## config.mk

```make
export PLATFORM = ihp-sg13g2
export DESIGN_NAME = freq_meter
export DESIGN_NICKNAME = d
export VERILOG_FILES = /design/src/rtl/freq_meter.sv
export SDC_FILE = /design/constraint.sdc
export NUM_CORES = 1
export LEC_CHECK = 0
export CORE_AREA = 18 18 81 84
export DETAILED_ROUTE_END_ITERATION = 8
export DIE_AREA = 0 0 99 102
export DONT_BUFFER_PORTS = 1
export GPL_ROUTABILITY_DRIVEN = 1
export SYNTH_ARGS = -nofsm -noshare
export SYNTH_HDL_FRONTEND = slang
export SYNTH_SLANG_ARGS = --single-unit
```

## constraint.sdc

```tcl
create_clock -name clk -period 2.41 [get_ports clk]
set_input_delay 0.482 -clock clk [delete_from_list [all_inputs] [get_ports clk]]
set_output_delay 0.482 -clock clk [all_outputs]
set_load 0.005 [all_outputs]
```

## src/rtl/freq_meter.sv

```systemverilog
// Beat-interval meter: counts enabled ticks between rising edges of a synchronous
// pulse and reports the interval as a divider code, with lock and overflow flags.
module freq_meter #(
  parameter int WIDTH        = 4,
  parameter int LOCK_MATCHES = 2
) (
  input  logic             clk,
  input  logic             clr,
  input  logic             count,
  input  logic             pulse,
  output logic [WIDTH-1:0] period,
  output logic             valid,
  output logic             locked,
  output logic             overflow,
  output logic [1:0]       state
);

  typedef enum logic [1:0] {
    IDLE    = 2'b00,
    MEASURE = 2'b01,
    OVER    = 2'b10
  } state_t;

  localparam logic [WIDTH-1:0] CNT_MAX = {WIDTH{1'b1}};
  localparam logic [3:0]       LOCK_TH = 4'(LOCK_MATCHES);

  state_t           state_r;
  logic [WIDTH-1:0] cnt_r;
  logic [WIDTH-1:0] period_r;
  logic             valid_r;
  logic             locked_r;
  logic             overflow_r;
  logic [3:0]       match_r;
  logic             pulse_q_r;
  logic             edge_s;
  logic [3:0]       match_nxt_s;

  assign edge_s = pulse & ~pulse_q_r;

  // Next match count for a measurement completing this cycle (saturates at 15)
  always_comb begin
    match_nxt_s = 4'd1;
    if ((cnt_r == period_r) && (match_r != 4'd0)) begin
      if (match_r == 4'd15) begin
        match_nxt_s = 4'd15;
      end else begin
        match_nxt_s = match_r + 4'd1;
      end
    end else begin
      match_nxt_s = 4'd1;
    end
  end

  // Edge register, interval counter, measurement FSM and flags
  always_ff @(posedge clk or posedge clr) begin
    if (clr) begin
      state_r    <= IDLE;
      cnt_r      <= '0;
      period_r   <= '0;
      valid_r    <= 1'b0;
      locked_r   <= 1'b0;
      overflow_r <= 1'b0;
      match_r    <= 4'd0;
      pulse_q_r  <= 1'b1;
    end else begin
      pulse_q_r <= pulse;
      valid_r   <= 1'b0;
      case (state_r)
        IDLE: begin
          if (edge_s) begin
            state_r <= MEASURE;
            cnt_r   <= '0;
          end
        end
        MEASURE: begin
          // An edge wins over a coincident tick, including the overflowing one
          if (edge_s) begin
            period_r   <= cnt_r;
            valid_r    <= 1'b1;
            overflow_r <= 1'b0;
            match_r    <= match_nxt_s;
            locked_r   <= (match_nxt_s >= LOCK_TH);
            cnt_r      <= '0;
          end else if (count) begin
            if (cnt_r == CNT_MAX) begin
              state_r    <= OVER;
              overflow_r <= 1'b1;
              locked_r   <= 1'b0;
              match_r    <= 4'd0;
            end else begin
              cnt_r <= cnt_r + WIDTH'(1);
            end
          end
        end
        OVER: begin
          if (edge_s) begin
            state_r <= MEASURE;
            cnt_r   <= '0;
          end
        end
        default: begin
          state_r <= IDLE;
          cnt_r   <= '0;
        end
      endcase
    end
  end

  assign period   = period_r;
  assign valid    = valid_r;
  assign locked   = locked_r;
  assign overflow = overflow_r;
  assign state    = state_r;

endmodule

```

Word-level counts from Yosys, hierarchy flattened
Cells that the tools add are included.
{"block": "word_totals", "ff_bits": 18, "out_inout_bits": 9}
{"block": "op_classes", "addsub": 2, "order_cmp": 1, "eq_ne": 11, "muxes": 23, "bitwise": 2, "n_reduce_logical": 10}
{"op": "two-way mux 4 bit", "count": 9}
{"op": "adder 4 x 1 -> 4 bit, second input constant", "count": 2}
{"op": "== test 4 bit, second input constant", "count": 2}
{"op": "two-way mux 1 bit", "count": 8}
{"op": "two-way mux 2 bit", "count": 4}
{"op": "case mux 4 bit (2 select lines)", "count": 1}
{"op": "!= test 2 bit, second input constant", "count": 3}
{"op": "!= test 3 bit, second input constant", "count": 2}
{"op": "AND reduction 3 bit", "count": 2}
{"op": "== test 4 bit", "count": 1}
{"op": "greater-or-equal comparator 4 x 2 -> 1 bit, second input constant", "count": 1}
{"op": "case mux 2 bit (2 select lines)", "count": 1}
{"op": "AND reduction 4 bit", "count": 1}
{"op": "nonzero test 2 bit", "count": 2}
{"op": "nonzero test 4 bit", "count": 1}
{"op": "== test 2 x 1 -> 1 bit, second input constant", "count": 1}
{"op": "== test 2 bit, second input constant", "count": 1}
{"op": "zero test 2 bit", "count": 1}
{"op": "!= test 2 x 1 -> 1 bit, second input constant", "count": 1}
{"op": "AND reduction 2 bit", "count": 1}
{"op": "OR reduction 2 bit", "count": 1}
{"op": "AND 1 bit", "count": 1}
{"op": "logical AND 1 bit", "count": 1}
{"op": "NOT 1 bit", "count": 1}

Depth between registers and ports, before layout
Gate-level depths: netlist of run 1.
{"block": "logic_depth", "ltp_word": 5, "depth_mapped": 6}

Worst setup path before layout of run 1
Ideal clock, no wire load.
{"block": "synth_path", "path_type": "input to register", "from": "in count", "to": "reg match_r[2]", "arrival_time_ns": 0.942, "slack_ns": 1.335, "path_stages": 5, "n_path_buf": 1, "cell_sequence": "and3_1 nand4_1 buf_1 nand2_1 a221oi_1"}
{"block": "synth_between", "elab_chain_cells": 2}
{"element": "from (decl)", "line": "9", "rtl": "input logic count,"}
{"element": "nonzero test 2 bit (no line)"}
{"element": "AND reduction 3 bit (no line)"}
{"element": "to (signal assigned)", "line": "81", "rtl": "match_r <= match_nxt_s;"}
{"element": "to (decl)", "line": "33", "rtl": "logic [3:0] match_r;"}
No other way between the ends.
A chain may end at the register's enable or synchronous reset.

Worst setup path after layout of run 1
{"block": "layout_path", "from": "reg state_r[1] (netlist: state[1])", "to": "reg match_r[2]"}
{"block": "layout_between", "elab_chain_cells": 2}
{"element": "from (decl)", "line": "27", "rtl": "state_t state_r;"}
{"element": "from (signal assigned)", "line": "57", "rtl": "state_r <= IDLE;"}
{"element": "from (signal assigned)", "line": "71", "rtl": "state_r <= MEASURE;"}
{"element": "from (signal assigned)", "line": "86", "rtl": "state_r <= OVER;"}
{"element": "== test 2 x 1 -> 1 bit", "line": "68", "rtl": "case (state_r)"}
{"element": "AND reduction 3 bit (no line)"}
No other way between the ends.

==> run_results.csv, run 1 <==
group,metric,value,unit
timing,period_share,0.5013,
critical_path,endpoint_kind,"flop",
timing,drv_fanout,0,
placement,port_buffers,0,
critical_path,crit_family,"buffers and inverters",
drt,via_count,648,
synthesis,syn_area,1595,um2
global_route,first_global_vias,650,
timing,drv_slew,0,
pwr,p_switching,131.9,uW
floorplan,coreArea,4010,um2
finish,antenna_cells,0,
floorplan,fp-row-count,17,
timing,tightest_slew,0.3415,ns
global_route,antenna_found_initial,0,
pwr,p_per_area,406.9,nW/um2
synthesis,synth_nets,89,
pwr,leakagePower,155.6,nW
global_route,grt_pass1_wl,4240,um
timing,rsz0062_at_grt,"no",
clock_network,clk_pin_slew,0.05,ns
run,cap_viol_max_count,0,
clock_network,numCtsBuffers,5,
drt,wl_metal2,1434,um
timing,finalWorstSetupSlack,1.202,ns
global_route,overflow,0,
pwr,clock_power_share,0.162,
drt,antenna_left,0,
synthesis,synth_seq_cells,18,
min_path,whs_path_depth,2,
clock_network,cts_setup_buffers,0,
timing,hold_viol_final,0,
floorplan,tap_cells,0,
min_path,hold_class,"flop to flop",
clock_network,cts-resized-gates,0,
clock_network,clockRootBuffer,"buf_2",
global_route,grt_start_max_net_pins,9,
critical_path,crit_buf_inv,3,
timing,fin_skew,0.003866,ns
timing,fin_tns_setup,0,ns
finish,final_common_cell,"dfrbpq_1",
synthesis,synth_cells,85,
pwr,swShare,0.1983,
critical_path,critPathMaxStageDelay,0.24,ns
timing,period_needed,1.208,ns
synthesis,syn_area_per_cell,18.76,um2
placement,dpl.hpwl,1877,um
critical_path,startpoint_type,"flop",
drt,drt_wl_total,2555,um
finish,nFillCells,240,
timing,fmax,0.8278,GHz
drt,wl_metal3,1056,um
floorplan,die_y,102,um
drt,routed_via_density,6.968,
floorplan,start_util,0.3977,
clock_network,cts_tree,"built",
critical_path,worstPathRequired,2.46,ns
critical_path,r2r_cells,6,
finish,final_cell_mix,"18 x dfrbpq_1, 10 x nand3_1, 9 x inv_1",
finish,regArea,881.8,um2
drt,dr.first_iter.drc_count,78,
floorplan,die_w,99,um
finish,area_growth,2.503,%
critical_path,critPathArrivalTime,1.26,ns
global_route,grt_usage,0.04026,
placement,routabilityCongestion,0.4653,
critical_path,path_max_fanout,8,
critical_path,critPathKind,"flop to flop",
critical_path,cp_slowest_cell,"dfrbpq_1",
timing,finalSetupViolCount,0,
floorplan,ios,13,
critical_path,cp.depth,6,
critical_path,crit_chain,"inv_1, nand4_1, buf_1, inv_4, nand2_2, a221oi_1",
clock_network,cts_max_level,2,
finish,drive_above_1_share,0.09677,
clock_network,ctsHoldBuffers,0,
pwr,ir_worst_vdd,0.005779,V
drt,dr.pass1.iters,4,
finish,fin_nets,97,
finish,multi_input_area,618.7,um2
synthesis,ys_warn_count,1,
clock_network,clock_latency,0.19,ns
run_status,outcome,"completed",
synthesis,synthDistinctLibCells,24,
clock_network,clock-sinks,18,
timing,slew-limit-headroom,0.8638,
floorplan,dieArea,10100,um2
placement,pre_cts_ws,1.106,ns
pwr,internal_power,533.1,uW
pwr,p_comb_frac,0.107,
clock_network,clockBufferDepth,2,
drt,drc,0,
synthesis,ys_seq_area_frac,0.5530,
drt,wl_metal4,64,um
drt,post_drt_wl_per_cell,27.47,um
pwr,seqPwrFrac,0.731,
[logic make-up (layout without fill, tap and decap cells)]
group / count (synthesis) / after routing / synth area share
AOI/OAI and AO/OA: 21 / 21 / 0.1421
xor gates and xnor gates: 4 / 4 / 0.03641
buffers and inverters: 11 / 19 / 0.05916
DFF: 18 / 18 / 0.5530
muxes: 4 / 4 / 0.04665
and+or+nand+nor: 27 / 27 / 0.1627
[cell usage after synthesis]
cell	instances	area, um2
a21o_1	2	25.40
dfrbpq_1	18	881.8
nand4_1	2	21.77
inv_4	1	10.89
a21oi_1	6	54.43
a22oi_1	4	43.39
nor2_1	2	14.52
and2_1	2	18.14
mux2_2	1	19.96
nor4_2	1	21.77
nor4_1	1	10.89
buf_1	1	7.258
a221oi_1	4	58.06
nand2_2	1	10.89
nand2b_1	1	9.072
inv_1	7	38.10
o21ai_1	5	45.36
nand3_1	10	90.72
buf_8	1	23.59
nand2_1	5	36.29
and3_1	2	25.40
xor2_1	4	58.06
mux2_1	3	54.43
buf_4	1	14.52
[registers in the layout, summed over array words and instances (netlist names)]
signal / cells
cnt_r: 4
valid: 1
state: 2
period: 4
locked: 1
overflow: 1
match_r: 4
pulse_q_r: 1
[routing by layer]
| layer | track usage | vias to the layer above | share of wire |
|---|---|---|---|
| Metal1 | - | 335 | - |
| Metal2 | 0.1053 | 297 | 0.56 |
| Metal3 | 0.05834 | 16 | 0.41 |
| Metal4 | 0.002351 | 0 | 0.025 |
| Metal5 | 0 | - | 0 |
[worst paths after layout]
path / slack [ns] / end / start
min reg2reg: 0.32 / locked$_DFFE_PP0P_ / locked$_DFFE_PP0P_
max reg2reg: 1.20 / match_r[2]$_DFFE_PP0P_ / state[1]$_DFFE_PP0P_
max: 1.20 / match_r[2]$_DFFE_PP0P_ / state[1]$_DFFE_PP0P_
max in group asynchronous: 1.64 / overflow$_DFFE_PP0P_ / clr
min in group asynchronous: 0.47 / match_r[0]$_DFFE_PP0P_ / clr
min: 0.32 / locked$_DFFE_PP0P_ / locked$_DFFE_PP0P_
[power by group through the flow]
stage | Sequential, mW | Combinational, mW | Clock [mW]
4_1_cts | 0.488 | 0.0711 | 0.113
3_5_place_dp | 0.494 | 0.0706 | 0
3_3_place_gp | 0.493 | 0.0702 | 0
6_report | 0.486 | 0.0712 | 0.108
5_1_grt | 0.491 | 0.0822 | 0.127
2_1_floorplan | 0.481 | 0.0622 | 0
[stage by stage]
stage,util,instances,instance area (um2),hold slack (ns),power [mW]
5_1_grt,0.4077,93,1635,0.3043,0.7010
2_1_floorplan,-,85,1595,0.2729,0.5433
4_1_cts,0.4077,93,1635,0.3281,0.6717
6_report,0.4077,93,1635,0.3178,0.6652
3_5_place_dp,0.3937,86,1579,0.3122,0.5649
3_3_place_gp,0.3937,86,1579,0.3171,0.5633
[tightest hold or removal path: stages, from the launching register on]
cell	delay (ns)
dfrbpq_1	0.20
nand3_1	0.05
o21ai_1	0.04
[layout make-up]
type,instances,share of cell area
sequential,18,0.5394
multi-input combinational,56,0.3785
inverter,8,0.02997
clock buffer,5,0.02775
timing repair buffer,4,0.01776
clock inverter,2,0.006659
Note: power is estimated with default switching activity, not from simulation.
==> inputs of run 2 (changes only) <==
- ABC_AREA: default -> 1
- clock period: 2.41 -> 1.2 ns (I/O delays scaled with it)
==> run 2 against run 1 <==
Utilization grew 4.1 points. Synthesized area grew 8.5%. Maximum frequency grew 24%. Critical endpoint is now locked$_DFFE_PP0P_. Sequential power grew 110%. Count of clock-buffer cells in the layout is the same. Hold slack lost 0.22 ns. Sequential share of layout area shrank 4.9 points. Critical path depth grew 1. Register-to-register slack lost 0.98 ns.
==> run_results.csv, run 2 <==
group,metric,value,unit
run_status,outcome,"completed",
synthesis,synth_common_cells,"29 x nand2_1, 18 x dfrbpq_1, 12 x inv_1, 11 x nor2_1, 10 x nand3_1",
timing,fin_skew,0.006963,ns
timing,tightest_slew,0.2046,ns
finish,fin_nets,130,
clock_network,ctsHoldBuffers,0,
critical_path,worstReg2RegEnd,"locked$_DFFE_PP0P_",
drt,drt_wl_total,2563,um
placement,dp_cells,119,
finish,nFillCells,254,
min_path,whs_path_depth,1,
timing,rsz0062_at_grt,"no",
critical_path,critPathKind,"flop to flop",
placement,pre_cts_ws,0.2264,ns
min_path,hold_class,"input pin to flop",
global_route,grt_usage,0.04109,
critical_path,worstPathRequired,1.27,ns
floorplan,fp-row-count,17,
synthesis,yosysTopAreaCell,"dfrbpq_1",
critical_path,r2r-start,"state[0]$_DFFE_PP0P_",
synthesis,synth_flop_cell,"dfrbpq_1",
drt,wl_metal3,1085,um
clock_network,cts-resized-gates,0,
placement,port_buffers,0,
pwr,p_switching,333.9,uW
drt,wl_metal4,12,um
clock_network,numCtsBuffers,5,
finish,final_cell_mix,"29 x nand2_1, 18 x dfrbpq_1, 14 x inv_1",
timing,drv_fanout,0,
drt,via_count,725,
clock_network,cts_tree,"built",
drt,antenna_left,0,
synthesis,syn_area_per_cell,15.05,um2
timing,hold_viol_final,0,
floorplan,ios,13,
floorplan,die_y,102,um
pwr,clock_power_share,0.147,
synthesis,synthDistinctLibCells,19,
drt,post_drt_wl_per_cell,20.34,um
finish,antenna_cells,0,
synthesis,synth_most_common_cell,"nand2_1",
critical_path,startpoint_type,"flop",
drt,drc,0,
global_route,grt_start_max_net_pins,9,
pwr,p_comb_frac,0.162,
floorplan,die_w,99,um
clock_network,clockRootBuffer,"buf_2",
placement,dpl.hpwl,2050,um
timing,finalSetupViolCount,0,
drt,wl_metal2,1465,um
finish,fin_util,0.4489,
floorplan,tap_cells,0,
drt,dr.first_iter.drc_count,32,
timing,period_needed,0.9760,ns
clock_network,cts_max_level,2,
clock_network,clk_pin_slew,0.06,ns
timing,fin_tns_setup,0,ns
floorplan,coreArea,4010,um2
drt,routed_via_density,5.754,
synthesis,synth_nets,119,
global_route,antenna_found_initial,0,
pwr,leakagePower,142.4,nW
synthesis,ys_warn_count,1,
synthesis,synth_top_area_frac,0.5094,
floorplan,dieArea,10100,um2
clock_network,clock-sinks,18,
timing,drv_slew,0,
critical_path,critPathArrivalTime,1.05,ns
synthesis,syn_area,1731,um2
placement,routabilityCongestion,0.4723,
critical_path,endpoint_kind,"flop",
clock_network,clock_latency,0.19,ns
synthesis,synthTopCellsByArea,"dfrbpq_1 51%, nand2_1 12%, nand3_1 5.2%",
global_route,grt_pass1_wl,4507,um
pwr,seqPwrFrac,0.691,
min_path,whs_endpoint,"pulse_q_r$_DFF_PP1_",
pwr,ir_worst_vdd,0.003754,V
timing,slew-limit-headroom,0.9184,
global_route,overflow,0,
finish,final_common_cell,"nand2_1",
critical_path,timing.reg2reg.setup_slack,0.22,ns
floorplan,start_util,0.4317,
finish,area_growth,3.983,%
synthesis,synth_seq_cells,18,
timing,fmax,1.025,GHz
critical_path,r2r_cells,7,
finish,drive_above_1_share,0.1270,
drt,dr.pass1.iters,4,
timing,finalWorstSetupSlack,0.2240,ns
synthesis,ys_seq_area_frac,0.5094,
pwr,p_per_area,812.4,nW/um2
min_path,worst_hold_startpoint,"pulse",
finish,final_cells,126,
global_route,first_global_vias,758,
clock_network,cts_setup_buffers,0,
synthesis,synth_cells,115,
timing,period_share,0.8134,
pwr,internal_power,1.128,mW
run,cap_viol_max_count,0,
critical_path,path_max_fanout,8,
pwr,swShare,0.2284,
clock_network,clockBufferDepth,2,
## run 2: cells by family (layout without fill, tap and decap cells)
group,count (synthesis),after routing,synth area share
buffers and inverters,15,26,0.06184
and+or+nand+nor,68,68,0.3302
muxes,1,1,0.01153
AOI/OAI and AO/OA,7,7,0.03669
DFF,18,18,0.5094
xor gates and xnor gates,6,6,0.05031
## run 2: metal layers
layer / GRT usage / part of all wire
Metal2: 0.1058 / 0.57
Metal3: 0.06280 / 0.42
Metal4: 0 / 0.0047
Metal5: 0 / 0
## run 2: cell type report
| type | count | area (um2) | area share |
|---|---|---|---|
| flip-flops and latches | 18 | 881.8 | 0.4899 |
| multi-input cells | 82 | 742.1 | 0.4123 |
| inverters | 14 | 83.46 | 0.04637 |
| clock buffers | 5 | 45.36 | 0.02520 |
| repair buffers | 5 | 36.29 | 0.02016 |
| clock inverters | 2 | 10.89 | 0.006048 |
## run 2: power groups by stage
stage / Clock (mW) / Combinational (mW) / Sequential (mW)
global route: 0.246 / 0.272 / 1.03
detailed placement: 0 / 0.236 / 1.03
finish: 0.215 / 0.237 / 1.01
CTS: 0.221 / 0.237 / 1.02
floorplan: 0 / 0.199 / 1.00
global placement: 0 / 0.230 / 1.02
## run 2: through the flow
stage               hold slack [ns]  total power [mW]  area [um2]
finish                      0.09959             1.462        1800
global route                0.06883             1.544        1800
CTS                         0.09178             1.474        1800
detailed placement           0.2955             1.265        1744
global placement             0.2942             1.254        1744
floorplan                    0.2775             1.201        1731
## run 2: worst max path at each step
| stage | to | depth (start not counted) | start |
|---|---|---|---|
| final | locked$_DFFE_PP0P_ | 7 | state[0]$_DFFE_PP0P_ |
| after CTS | locked$_DFFE_PP0P_ | 7 | state[0]$_DFFE_PP0P_ |
| after global placement | locked$_DFFE_PP0P_ | 7 | state[0]$_DFFE_PP0P_ |
| after global routing | match_r[2]$_DFFE_PP0P_ | 7 | state[0]$_DFFE_PP0P_ |
| after floorplan | locked$_DFFE_PP0P_ | 7 | state[0]$_DFFE_PP0P_ |
| after detailed placement | locked$_DFFE_PP0P_ | 7 | state[0]$_DFFE_PP0P_ |
## run 2: critical path, stage by stage (launching register included)
cell	delay (ns)
dfrbpq_1	0.24
inv_4	0.05
nor2_2	0.08
inv_2	0.05
nor2_2	0.15
buf_1	0.15
nand3_1	0.09
nand2_1	0.05
==> inputs of run 3 (changes only) <==
- clock period: 1.2 -> 0.95 ns (I/O delays scaled with it)
==> run 3 against run 2 <==
Sequential share of layout area decreased by 4.0 points. Hold slack got worse by 0.058 ns. Clock power increased by 31%. Power is 34% higher. Highest routed layer unchanged. Combinational power rose by 77%. Register-to-register slack got worse by 0.16 ns. Worst setup slack lost 0.16 ns. Via count rose by 12%. Non-clock buffer count grew 16. Flip-flop and latch count is the same. Sequential power up 25%. Count of clock-buffer cells in the layout unchanged.
==> run_results.csv, run 3 (synthesis gave the netlist of run 2 again) <==
group,metric,value,unit
floorplan,start_util,0.4317,
global_route,antenna_found_initial,0,
finish,drive_above_1_share,0.2042,
global_route,grt_start_max_net_pins,9,
finish,final_area,1976,um2
clock_network,clk_pin_slew,0.06,ns
finish,fin_nets,146,
floorplan,tap_cells,0,
finish,antenna_cells,0,
finish,area_growth,14.15,%
global_route,grt_pass1_wl,4348,um
critical_path,endpoint_kind,"flop",
clock_network,cts_max_level,2,
floorplan,ios,13,
timing,finalSetupViolCount,0,
clock_network,clockBufferDepth,2,
timing,drv_fanout,0,
clock_network,cts_tree,"built",
global_route,overflow,0,
floorplan,fp-row-count,17,
critical_path,critPathKind,"flop to flop",
critical_path,critPathArrivalTime,0.96,ns
drt,via_count,815,
floorplan,die_w,99,um
drt,antenna_left,0,
timing,fin_skew,0.006423,ns
finish,final_cell_mix,"28 x nand2_1, 16 x buf_1, 14 x inv_1, 14 x dfrbpq_1, 10 x nand3_1",
critical_path,timing.reg2reg.setup_slack,0.07,ns
clock_network,clockRootBuffer,"buf_2",
timing,hold_viol_final,0,
clock_network,ctsHoldBuffers,0,
clock_network,numCtsBuffers,5,
finish,final_common_cell,"nand2_1",
drt,dr.first_iter.drc_count,56,
run,cap_viol_max_count,0,
drt,post_drt_wl_per_cell,19.25,um
critical_path,path_max_fanout,5,
timing,slew-limit-headroom,0.9384,
clock_network,clock_latency,0.19,ns
global_route,first_global_vias,758,
timing,hold_slack,0.04154,ns
min_path,hold_class,"input pin to flop",
global_route,grt_use_metal3,0.06094,
timing,drv_slew,0,
placement,dpl_cell_area,1809,um2
pwr,leakagePower,137.2,nW
drt,drc,0,
floorplan,die_y,102,um
timing,tightest_slew,0.1544,ns
drt,dr.pass1.iters,4,
critical_path,startpoint_type,"flop",
pwr,p_per_area,990.1,nW/um2
drt,drt_wl_total,2734,um
global_route,grt.metal4_usage,0,
clock_network,clock-sinks,18,
timing,fmax,1.133,GHz
floorplan,coreArea,4010,um2
global_route,grt_usage,0.04130,
placement,dpl.hpwl,2081,um
global_route,use_metal2,0.1091,
drt,routed_via_density,5.739,
timing,period_needed,0.8830,ns
global_route,grt-busiest-layer,"Metal2",
run_status,outcome,"completed",
timing,period_share,0.9294,
critical_path,worstPathRequired,1.02,ns
placement,routabilityCongestion,0.4725,
floorplan,dieArea,10100,um2
placement,port_buffers,0,
pwr,ir_worst_vdd,0.01330,V
[run 3: cell type report]
cell class                 count  area [um2]
fill                         235        2034
sequential                    18       889.1
multi-input combinational     82       756.6
timing repair buffer          21       190.5
inverter                      14       83.46
clock buffer                   5       45.36
clock inverter                 2       10.89
[run 3: worst paths after layout]
| kind | from | end | cells past startpoint |
|---|---|---|---|
| min in group asynchronous | clr | match_r[0]$_DFFE_PP0P_ | 1 |
| worst max-delay path | state[0]$_DFFE_PP0P_ | period[1]$_DFFE_PP0P_ | 6 |
| worst min register to register | overflow$_DFFE_PP0P_ | overflow$_DFFE_PP0P_ | 2 |
| worst min-delay path | pulse | pulse_q_r$_DFF_PP1_ | 1 |
| worst max register to register | state[0]$_DFFE_PP0P_ | period[1]$_DFFE_PP0P_ | 6 |
| max in group asynchronous | clr | valid$_DFF_PP0_ | 2 |
[run 3: power by group]
group	switching (mW)	internal, mW
combinational	0.219	0.200
clock	0.170	0.111
sequential	0.0679	1.19
total	0.457	1.50
[run 3: per-layer routing]
metal,up-vias,routed length (um)
Metal4,0,84
Metal2,358,1525
Metal1,439,-
Metal3,18,1124
Metal5,-,0
[run 3: per-stage QoR]
stage,util,cells,total power [mW],setup TNS [ns],worst slack [ns]
floorplan,-,115,1.518,0,0.1221
global placement,0.4511,127,1.615,0,0.01964
detailed placement,0.4511,127,1.622,-0.01402,-0.006685
CTS,0.4656,134,1.895,0,0.02136
global route,0.4928,142,2.067,-0.008396,-0.004508
finish,0.4928,142,1.956,0,0.06703
[run 3: timing repair]
item                       CTS  global route
setup buffers                0             8
pin swaps                    0             2
resized for setup            1            10
setup endpoints to repair    6            12
[run 3: critical path: stages, from the launching register on]
cell      delay (ns)
dfrbpq_2        0.21
inv_4           0.03
nor2_2          0.06
inv_2           0.04
nor2_2          0.12
buf_2           0.13
mux2_2          0.17
